### src/rtl/const_unit_pkg.sv
// Shared encodings for the pipelined constant unit: immediate modes and CONCAT sequencer states.
package const_unit_pkg;

  localparam logic [1:0] MODE_ZF     = 2'b00;
  localparam logic [1:0] MODE_SE     = 2'b01;
  localparam logic [1:0] MODE_UPPER  = 2'b10;
  localparam logic [1:0] MODE_CONCAT = 2'b11;

  localparam logic [0:0] ST_IDLE = 1'b0;
  localparam logic [0:0] ST_HOLD = 1'b1;

endpackage

### src/rtl/const_extend.sv
// Combinational widening of an immediate to DATA_W bits for the selected mode.
// CONCAT output is the sign extension of {hi, im}; the caller decides when that beat is meaningful.
module const_extend #(
  parameter int IMM_W  = 15,
  parameter int DATA_W = 32
) (
  input  logic [IMM_W-1:0]  im,
  input  logic [1:0]        mode,
  input  logic [IMM_W-1:0]  hi,
  output logic [DATA_W-1:0] value
);
  import const_unit_pkg::*;

  always_comb begin
    value = '0;
    unique case (mode)
      MODE_ZF:    value = DATA_W'(im);
      MODE_SE:    value = DATA_W'($signed(im));
      MODE_UPPER: value = DATA_W'(im) << (DATA_W - IMM_W);
      default:    value = DATA_W'($signed({hi, im}));
    endcase
  end

endmodule

### src/rtl/const_unit_pipe.sv
// Pipelined immediate/constant generator with one registered output stage and valid/ready handshake.
// Optional OUT_ZERO/OUT_NEG flag outputs are present when CONST_FLAGS_EN is defined.
module const_unit_pipe #(
  parameter int IMM_W  = 15,
  parameter int DATA_W = 32
) (
  input  logic              CLK,
  input  logic              RST_N,
  input  logic [IMM_W-1:0]  IM,
  input  logic [1:0]        MODE,
  input  logic              IN_VALID,
  output logic              IN_READY,
  input  logic              FLUSH,
  output logic [DATA_W-1:0] SEorZF,
  output logic              OUT_VALID,
  input  logic              OUT_READY,
  output logic              ERR
`ifdef CONST_FLAGS_EN
  ,
  output logic              OUT_ZERO,
  output logic              OUT_NEG
`endif
);
  import const_unit_pkg::*;

  logic [0:0]        state;
  logic [IMM_W-1:0]  hi;
  logic [DATA_W-1:0] ext_value;
  logic              accept;
  logic              is_concat;
  logic              take_hi;
  logic              load;
  logic              abort;

  assign IN_READY  = ~OUT_VALID | OUT_READY;
  assign accept    = IN_VALID & IN_READY;
  assign is_concat = (MODE == MODE_CONCAT);
  // The first CONCAT beat only parks the high half; every other accepted beat produces a result.
  assign take_hi   = accept & is_concat & (state == ST_IDLE);
  assign load      = accept & ~take_hi;
  assign abort     = accept & ~is_concat & (state == ST_HOLD);

  const_extend #(
    .IMM_W  (IMM_W),
    .DATA_W (DATA_W)
  ) u_extend (
    .im    (IM),
    .mode  (MODE),
    .hi    (hi),
    .value (ext_value)
  );

  always_ff @(posedge CLK or negedge RST_N) begin
    if (!RST_N) begin
      state     <= ST_IDLE;
      hi        <= '0;
      SEorZF    <= '0;
      OUT_VALID <= 1'b0;
      ERR       <= 1'b0;
    end else if (FLUSH) begin
      state     <= ST_IDLE;
      OUT_VALID <= 1'b0;
      ERR       <= 1'b0;
    end else begin
      ERR <= abort;
      if (load) begin
        SEorZF    <= ext_value;
        OUT_VALID <= 1'b1;
      end else if (OUT_READY) begin
        OUT_VALID <= 1'b0;
      end
      if (take_hi) begin
        hi <= IM;
      end
      if (accept) begin
        state <= take_hi ? ST_HOLD : ST_IDLE;
      end
    end
  end

`ifdef CONST_FLAGS_EN
  always_ff @(posedge CLK or negedge RST_N) begin
    if (!RST_N) begin
      OUT_ZERO <= 1'b0;
      OUT_NEG  <= 1'b0;
    end else if (!FLUSH && load) begin
      OUT_ZERO <= (ext_value == '0);
      OUT_NEG  <= ext_value[DATA_W-1];
    end
  end
`endif

endmodule

### config.mk
export PLATFORM = asap7
export DESIGN_NAME = const_unit_pipe
export DESIGN_NICKNAME = d
export VERILOG_FILES = /design/src/rtl/const_unit_pkg.sv /design/src/rtl/const_extend.sv /design/src/rtl/const_unit_pipe.sv
export SDC_FILE = /design/constraint.sdc
export NUM_CORES = 1
export LEC_CHECK = 0
export BUFFER_PORTS_ARGS = -buffer_cell BUFx2_ASAP7_75t_R
export CORE_MARGIN = 0.75
export CORE_UTILIZATION = 57
export CORNER = WC
export CTS_CLUSTER_SIZE = 16
export DETAILED_ROUTE_END_ITERATION = 10
export GPL_TIMING_DRIVEN = 0
export PLACE_DENSITY = 0.82
export SYNTH_ARGS = -nofsm -noshare
export SYNTH_HDL_FRONTEND = slang
export SYNTH_HIERARCHICAL = 1
export SYNTH_MINIMUM_KEEP_SIZE = 0
export SYNTH_SLANG_ARGS = --single-unit
### constraint.sdc
# times in ps, capacitances in fF
create_clock -name CLK -period 384 [get_ports CLK]
set_input_delay 38.4 -clock CLK [delete_from_list [all_inputs] [get_ports CLK]]
set_output_delay 38.4 -clock CLK [all_outputs]
set_load 1 [all_outputs]
==> results of run 1 <==
==> through the flow <==
stage | hold WS, ps | setup WS [ps] | cells | power [uW]
floorplan | 10.2 | 44.3 | 350 | 237
global placement | 89.8 | 14.8 | 468 | 269
detailed placement | 90.3 | 11.0 | 468 | 270
CTS | 4.93 | 8.54 | 482 | 330
global route | 3.85 | 1.07 | 487 | 343
finish | 5.51 | 6.20 | 487 | 331
==> layout make-up <==
type                            count  area share (%)
Buffer                             27            5.43
Clock buffer                        6            1.10
Clock inverter                      2           0.368
Inverter                           53            4.55
Multi-Input combinational cell    170            34.0
Sequential cell                    50            36.8
Tap cell                           62            3.51
Tie cell                           50            4.24
Timing Repair Buffer               67            9.99
==> layout by cell type (no fill, tap or decap), types with 5 or more instances in the layout <==
cell type                Yosys  layout
BUFx6f_ASAP7_75t_R           8       8
TIEHIx1_ASAP7_75t_R          1      50
DFFASRHQNx1_ASAP7_75t_R     50      50
INVx1_ASAP7_75t_R           51      51
AO22x1_ASAP7_75t_R           5       5
AO21x1_ASAP7_75t_R          15      15
OA21x2_ASAP7_75t_R          49      49
AND2x2_ASAP7_75t_R          32      32
BUFx3_ASAP7_75t_R            4       5
BUFx2_ASAP7_75t_R           14      84
OR4x1_ASAP7_75t_R           47      47
AO22x2_ASAP7_75t_R          10      10
==> per-layer routing <==
metal,global-route usage [%],vias to the layer above,routed length (um)
M2,24.4,1666,304
M1,-,1214,-
M4,2.98,54,88
M6,0,0,0
M3,20.5,240,408
M7,0,-,0
M5,4.26,0,45
==> power breakdown <==
part / internal [uW] / total, uW / leakage (uW) / switching [uW]
combinational: 66.5 / 122 / 0.349 / 55.0
sequential: 140 / 147 / 0.127 / 7.08
clock: 21.9 / 61.7 / 0.0121 / 39.9
total: 229 / 331 / 0.488 / 102
==> kinds of logic (layout without fill, tap and decap cells) <==
logic type | count (synthesis) | count (layout) | share of synthesized area [%]
AND/OR/NAND/NOR | 88 | 88 | 21.0
AO/OA/AOI/OAI | 82 | 82 | 21.1
buffers and inverters | 80 | 155 | 12.3
other | 1 | 50 | 0.105
flip-flops | 50 | 50 | 45.5
==> how the worst min path moves through the flow <==
stage	end	startpoint
after CTS	ERR$_DFF_PN0_	MODE[1]
final	ERR$_DFF_PN0_	MODE[1]
after global routing	ERR$_DFF_PN0_	MODE[0]
after floorplan	ERR$_DFF_PN0_	RST_N
after detailed placement	OUT_VALID$_DFFE_PN0P_	IN_VALID
after global placement	OUT_VALID$_DFFE_PN0P_	IN_VALID
==> sequential cells by signal, summed over array words and instances, names as in the netlist <==
name / cells
SEorZF: 32
hi: 15
state: 1
OUT_VALID: 1
ERR: 1
==> what timing repair did <==
item	CTS	global route
endpoints found under the setup margin	9	0
hold buffers	2	4
hold endpoints to repair	2	25
setup buffers	4	0
==> synth_stat cells <==
cell	instances
AND2x2_ASAP7_75t_R	32
AND3x4_ASAP7_75t_R	1
AND4x2_ASAP7_75t_R	2
AO21x1_ASAP7_75t_R	15
AO22x1_ASAP7_75t_R	5
AO22x2_ASAP7_75t_R	10
AOI21x1_ASAP7_75t_R	2
BUFx12f_ASAP7_75t_R	1
BUFx2_ASAP7_75t_R	14
BUFx3_ASAP7_75t_R	4
BUFx6f_ASAP7_75t_R	8
DFFASRHQNx1_ASAP7_75t_R	50
INVx1_ASAP7_75t_R	51
INVx2_ASAP7_75t_R	2
NAND2x1_ASAP7_75t_R	2
NAND3x2_ASAP7_75t_R	1
OA21x2_ASAP7_75t_R	49
OAI21x1_ASAP7_75t_R	1
OR2x2_ASAP7_75t_R	2
OR3x1_ASAP7_75t_R	1
OR4x1_ASAP7_75t_R	47
TIEHIx1_ASAP7_75t_R	1
==> critical path, stage by stage (launching register included) <==
cell	delay [ps]
DFFASRHQNx1_ASAP7_75t_R	132
AND3x4_ASAP7_75t_R	62
AND4x2_ASAP7_75t_R	77
BUFx6f_ASAP7_75t_R	42
OA21x2_ASAP7_75t_R	34
==> results.toml, run 1 <==
[status]
run_status = "finished clean"

[clocking]
cts_buffers = 5
insertion_delay_ps = 90
clock_tree.buffer_depth = 2
clkSlewWorstSetupHoldPaths_ps = 72
cts_repair_resize_count = 0
clock_sink_count = 50
ctsHtreeMaxLevel = 2
cts_root_buffer = "BUFx2_ASAP7_75t_R"
tritoncts = "done"

[layout]
final_cell_area_sq_um = 51.5
finalNetCount = 446
fill_cells = 394
layout-area-overhead-vs-synth_pct = 23.6
num_antenna_cells = 0
final_layout_size_suffix_gt1_share_pct = 47.3
sequential_cell_area_sq_um = 19.0
final_core_util_pct = 72.2
multi_input_comb_area_sq_um = 17.5

[global_routing]
groute.usage.overall_pct = 10.6
grt_start_max_net_pins = 51
first_global_vias = 2857
grt_remaining_overflow = 0
first_pass_grt_wire_length_um = 1330

[setup_path]
crit_path_max_fanout = 10
worstPathArrival_ps = 438
r2r_start = "state$_DFFE_PN0P_"
timing.critical_path.from_type = "register"
r2r-end = "hi[12]$_DFFE_PN0P_"
setup.worst_path.end_class = "register"
timing.reg2reg.worst_path_depth = 4
worst_ep_required_time_ps = 444
setup.reg_to_reg.worst_slack_ps = 6
crit_start = "state$_DFFE_PN0P_"
crit_end = "hi[12]$_DFFE_PN0P_"
critical_path_class = "register to register"

[floorplan]
dieWidth_um = 10.1
io_pins = 57
die-area_sq_um = 101
fp.dieH_um = 10.1
core_region_area_sq_um = 71.4
initial_utilization_pct = 58.4
row_count = 31

[timing]
grt_setup_unrepaired = "no"
final.setup_skew_ps = 11.6
worst_pin_slew_ps = 159
clock.fmax_mhz = 2650
fin_crit_ps = 378
slew_headroom_pct = 50.3
finalSetupViolCount = 0
post-route-period-util_pct = 98.4
report.final.slew_viol_count = 0
hold_viol_final = 0
final.setup.tns_ps = 0

[synth]
synthCells = 301
yosysWarningCount = 33
synth_top_cell_area_share_pct = 45.5
yosys.cell_types.count = 22
synth-seq-cells = 50
synth.yosys.seq_area_share_pct = 45.5
syn_area_per_cell_sq_um = 0.138
synthDominantAreaCellType = "DFFASRHQNx1_ASAP7_75t_R"
synthTopCellsByArea = "DFFASRHQNx1_ASAP7_75t_R 45%, OA21x2_ASAP7_75t_R 12%, OR4x1_ASAP7_75t_R 12%, AND2x2_ASAP7_75t_R 6.7%, INVx1_ASAP7_75t_R 5.4%"
syn_std_cell_area_sq_um = 41.7

[place]
placement.cell_area_sq_um = 49.7
place_hpwl_um = 640
place.gp.congestion = 0.590
placement.io_buffers = 56

[power_and_ir_drop]
leakage_uw = 0.488
peakVddDrop_mv = 1.78
pwr_dens_nw_per_um2 = 6420

[routing]
drt-vias-per-instance = 6.52
ant_nets = 0
firstDrtPassIters = 4
detailedRoute.firstIterationViolations = 88
drt_wl_total_um = 846
routed_wire_length_per_instance_um = 1.74
vias = 3174
drc = 0

[hold_path]
holdCritPathClass = "input pin to register"
hold_path_cells = 4

[flow_run]
drv_cap = 0
No activity file was read; power rests on OpenSTA's default activity.
==> inputs of run 2 (changes only) <==
Settings changed: RECOVER_POWER from default to 50.
==> run 2 against run 1 <==
  * Routed wire length increased by 0.35%
  * Setup slack improved by 0.20 ps
  * Largest power group unchanged
  * Non-clock buffer count unchanged
  * Highest routed layer unchanged
==> results.toml, run 2 (synthesis gave the netlist of run 1 again) <==
[status]
run_status = "finished clean"

[power_and_ir_drop]
share_seq_of_total_power_pct = 44.6
total_power_uw = 330
leakage_uw = 0.482
peakVddDrop_mv = 1.79
comb_power_share_pct = 36.7
pwr_dens_nw_per_um2 = 6440
power_report.internal_total_uw = 228
power.switching_uw = 102
clockPowerShare_pct = 18.7
netSwitchingFraction_pct = 30.9

[setup_path]
critical_path_depth = 4
critical-path-top-delay-family = "simple AND/OR/NAND/NOR gates"
timing.critical_path.from_type = "register"
timing.reg2reg.worst_path_depth = 4
worstPathArrival_ps = 438
worst_ep_required_time_ps = 444
crit_path_max_fanout = 10
critPathBufInv = 1
timing.critical_path.cells = "AND3x4 -> AND4x2 -> BUFx6f -> OA21x2"
crit_path_max_incr_delay_ps = 132
critical-path-slowest-cell = "DFFASRHQNx1_ASAP7_75t_R"
critical_path_class = "register to register"
setup.worst_path.end_class = "register"

[clocking]
clock_tree.buffer_depth = 2
clock_sink_count = 50
clkSlewWorstSetupHoldPaths_ps = 72
cts_repair_resize_count = 0
cts_buffers = 5
tritoncts = "done"
cts_root_buffer = "BUFx2_ASAP7_75t_R"
insertion_delay_ps = 90
ctsHtreeMaxLevel = 2

[routing]
drc = 0
detailedRoute.firstIterationViolations = 73
vias = 3167
ant_nets = 0
firstDrtPassIters = 4
drt-vias-per-instance = 6.50
drt_wl_total_um = 849
routed_wire_length_per_instance_um = 1.74

[layout]
fin_cells = 487
final_core_util_pct = 71.8
num_antenna_cells = 0
multi_input_comb_area_sq_um = 17.5
fill_cells = 396
layout-area-overhead-vs-synth_pct = 23.0
finalNetCount = 446
layout.cells.most_common = "BUFx2_ASAP7_75t_R"
top_register = "SEorZF"
sequential_cell_area_sq_um = 19.0
largest_register_ffs = 32
top_library_cells_by_usage_in_the_layout_fill_and_taps_aside = "86 x BUFx2_ASAP7_75t_R, 51 x INVx1_ASAP7_75t_R, 50 x DFFASRHQNx1_ASAP7_75t_R, 50 x TIEHIx1_ASAP7_75t_R, 49 x OA21x2_ASAP7_75t_R"
layout_top_registers = "SEorZF x32, hi x15"
final_layout_size_suffix_gt1_share_pct = 47.3

[timing]
timing.hold.ws_ps = 5.51
fin_crit_ps = 378
final.setup.tns_ps = 0
hold_viol_final = 0
worst_pin_slew_ps = 168
finalSetupViolCount = 0
slew_headroom_pct = 47.6
grt_setup_unrepaired = "no"
post-route-period-util_pct = 98.3
final.setup_skew_ps = 11.5
report.final.slew_viol_count = 0
clock.fmax_mhz = 2650

[floorplan]
row_count = 31
initial_utilization_pct = 58.4
core_region_area_sq_um = 71.4
dieWidth_um = 10.1
fp.dieH_um = 10.1
die-area_sq_um = 101
io_pins = 57

[place]
place.gp.congestion = 0.590
placement.io_buffers = 56
place_hpwl_um = 640
numPlacedInstances = 468

[global_routing]
first_global_vias = 2857
first_pass_grt_wire_length_um = 1330
grt_start_max_net_pins = 51
grt_remaining_overflow = 0
groute.usage.overall_pct = 10.6

[flow_run]
drv_cap = 0

[hold_path]
holdCritPathClass = "input pin to register"
hold_path_cells = 4
==> run 2: power groups by stage <==
| stage | Clock (uW) | Sequential, uW | Combinational, uW |
|---|---|---|---|
| floorplan | 0 | 150 | 86.5 |
| global placement | 0 | 151 | 118 |
| detailed placement | 0 | 151 | 119 |
| CTS | 62.1 | 148 | 121 |
| global route | 66.2 | 149 | 128 |
| finish | 61.8 | 148 | 121 |
==> run 2: layout make-up <==
class	instances	share of cell area (%)
inverters	53	4.58
well taps	62	3.53
tie cells	50	4.26
repair buffers	67	9.53
clock inverters	2	0.370
plain buffers	27	5.46
flip-flops and latches	50	37.0
clock buffers	6	1.11
multi-input cells	170	34.2
==> run 2: layer usage <==
layer	wire [um]	track usage, %
M3	410	20.5
M6	0	0
M7	0	0
M2	307	24.4
M5	44	4.26
M4	86	2.98
==> run 2: through the flow <==
| step | instance area, sq um | worst slack [ps] |
|---|---|---|
| floorplan | 43.8 | 44.3 |
| global placement | 49.7 | 14.8 |
| detailed placement | 49.7 | 11.0 |
| CTS | 50.9 | 8.54 |
| global route | 51.3 | 1.07 |
| finish | 51.3 | 6.40 |
==> run 2: worst paths after layout <==
path / startpoint / endpoint / slack (ps)
hold / removal: MODE[1] / ERR$_DFF_PN0_ / 6
min in group asynchronous: RST_N / hi[5]$_DFFE_PN0P_ / 54
max in group asynchronous: RST_N / SEorZF[25]$_DFFE_PN0P_ / 274
setup / recovery: state$_DFFE_PN0P_ / hi[12]$_DFFE_PN0P_ / 6
hold reg to reg: SEorZF[16]$_DFFE_PN0P_ / SEorZF[16]$_DFFE_PN0P_ / 102
setup reg to reg: state$_DFFE_PN0P_ / hi[12]$_DFFE_PN0P_ / 6
==> run 2: timing repair <==
item,in CTS,in global routing
hold buffers,2,4
hold endpoints to repair,2,25
setup buffers,4,0
endpoints found under the setup margin,9,0
==> run 2: worst register-to-register path, delay by kind of cell, from the launching register on <==
kind,cells,stage delay [ps]
and+or+nand+nor,2,140
DFF,1,132
buffers and inverters,1,43
AOI/OAI and AO/OA,1,34
==> inputs of run 3 (changes only) <==
Settings changed: SETUP_SLACK_MARGIN from default to 10.0.
==> run 3 against run 2 <==
  * Sequential share of layout area decreased by 0.27 points
  * First-iteration DRC count increased by 14%
  * Setup slack improved by 16 ps
  * Die area did not move
  * Largest cell class unchanged
==> results.toml, run 3 (synthesis gave the netlist of run 1 again) <==
[global_routing]
groute.usage.overall_pct = 10.6
first_pass_grt_wire_length_um = 1330
grt_start_max_net_pins = 51
first_global_vias = 2857
grt_remaining_overflow = 0

[timing]
slew_headroom_pct = 46.7
clock.fmax_mhz = 2770
grt_setup_unrepaired = "no"
final.setup.tns_ps = 0
timing.hold.ws_ps = 7.08
worst_pin_slew_ps = 170
report.final.slew_viol_count = 0
fin_crit_ps = 362
finalSetupViolCount = 0
post-route-period-util_pct = 94.2
final.setup_skew_ps = 12.6
hold_viol_final = 0

[setup_path]
worst_ep_required_time_ps = 445
setup.worst_path.end_class = "register"
critPathBufInv = 1
crit_path_max_fanout = 10
critical-path-slowest-cell = "DFFASRHQNx1_ASAP7_75t_R"
timing.critical_path.from_type = "register"
critical-path-top-delay-family = "flip-flops"
worstPathArrival_ps = 422
timing.critical_path.cells = "NAND3x2 -> AND4x2 -> BUFx6f -> OA21x2"
critical_path_class = "register to register"
crit_path_max_incr_delay_ps = 139

[floorplan]
row_count = 31
io_pins = 57
core_region_area_sq_um = 71.4
die-area_sq_um = 101
fp.dieH_um = 10.1
dieWidth_um = 10.1
initial_utilization_pct = 58.4

[layout]
layout-area-overhead-vs-synth_pct = 23.9
finalNetCount = 450
layout.cells.most_common = "BUFx2_ASAP7_75t_R"
final_layout_size_suffix_gt1_share_pct = 47.8
sequential_cell_area_sq_um = 19.0
top_register = "SEorZF"
num_antenna_cells = 0
top_library_cells_by_usage_in_the_layout_fill_and_taps_aside = "88 x BUFx2_ASAP7_75t_R, 51 x INVx1_ASAP7_75t_R, 50 x DFFASRHQNx1_ASAP7_75t_R, 50 x TIEHIx1_ASAP7_75t_R, 49 x OA21x2_ASAP7_75t_R"
fill_cells = 396
largest_register_ffs = 32
layout_top_registers = "SEorZF x32, hi x15"
multi_input_comb_area_sq_um = 17.5

[routing]
vias = 3218
ant_nets = 0
drt_wl_total_um = 858
firstDrtPassIters = 4
drt-vias-per-instance = 6.55
detailedRoute.firstIterationViolations = 83
routed_wire_length_per_instance_um = 1.75
drc = 0

[power_and_ir_drop]
power.switching_uw = 102
comb_power_share_pct = 36.8
leakage_uw = 0.491
power_report.internal_total_uw = 229
total_power_uw = 331
pwr_dens_nw_per_um2 = 6410
netSwitchingFraction_pct = 30.9
share_seq_of_total_power_pct = 44.5
clockPowerShare_pct = 18.7
peakVddDrop_mv = 1.79

[place]
place_hpwl_um = 640
place.gp.congestion = 0.590
placement.io_buffers = 56

[clocking]
insertion_delay_ps = 91
clkSlewWorstSetupHoldPaths_ps = 71
cts_buffers = 5
cts_root_buffer = "BUFx2_ASAP7_75t_R"
clock_sink_count = 50
tritoncts = "done"
ctsHtreeMaxLevel = 2
clock_tree.buffer_depth = 2

[hold_path]
holdCritPathClass = "input pin to register"

[status]
run_status = "finished clean"

[flow_run]
drv_cap = 0
## run 3: cell count changes in the layout (fill, tap and decap cells not counted)
cell                before  now
BUFx2_ASAP7_75t_R       86   88
BUFx3_ASAP7_75t_R        4    5
BUFx6f_ASAP7_75t_R       8    9
## run 3: cell type report
type	count	share of cell area, %
Sequential cell	50	36.7
Tap cell	62	3.50
Tie cell	50	4.23
Clock buffer	6	1.10
Buffer	27	5.42
Clock inverter	2	0.367
Inverter	53	4.54
Timing Repair Buffer	71	10.2
Multi-Input combinational cell	170	34.0
## run 3: what timing repair did
item                                    CTS  global route
setup buffers                             4             4
gates resized for setup                   0             0
pin swaps                                 2             3
endpoints found under the hold margin     2            25
endpoints found under the setup margin   40            31
hold buffers                              2             4
## run 3: metrics by stage
step                area, sq um  utilization, %  cells  setup slack, ps
floorplan                  43.8               -    350             44.3
global placement           49.7            69.6    468             14.8
detailed placement         49.7            69.6    468             11.0
CTS                        50.9            71.3    482             11.3
global route               51.7            72.3    491             11.8
finish                     51.7            72.3    491             22.3
## run 3: tightest hold or removal path: stages
cell	delay, ps
BUFx2_ASAP7_75t_R	31
AO21x1_ASAP7_75t_R	29
OR3x1_ASAP7_75t_R	22
INVx1_ASAP7_75t_R	11
## run 3: power by group through the flow
stage          clock network [uW]  registers (uW)  logic (uW)
2_1_floorplan                   0             150        86.5
3_3_place_gp                    0             151         118
3_5_place_dp                    0             151         119
4_1_cts                      62.1             148         121
5_1_grt                      66.2             149         128
6_report                     61.8             148         122
## run 3: path summary, 6_finish.rpt
| check | cells after the start | slack (ps) | start | to |
|---|---|---|---|---|
| max in group asynchronous | 5 | 273 | RST_N | SEorZF[25]$_DFFE_PN0P_ |
| min in group asynchronous | 5 | 54 | RST_N | hi[5]$_DFFE_PN0P_ |
| min | 4 | 7 | MODE[0] | ERR$_DFF_PN0_ |
| max | 4 | 22 | state$_DFFE_PN0P_ | SEorZF[18]$_DFFE_PN0P_ |
| min reg2reg | 2 | 102 | SEorZF[16]$_DFFE_PN0P_ | SEorZF[16]$_DFFE_PN0P_ |
| max reg2reg | 4 | 22 | state$_DFFE_PN0P_ | SEorZF[18]$_DFFE_PN0P_ |
## run 3: per-layer routing
metal,vias to the layer above,GRT usage (%),wire length [um]
M4,53,2.98,88
M1,1222,-,-
M2,1701,24.4,307
M5,0,4.26,45
M7,-,0,0
M6,0,0,0
M3,242,20.5,416
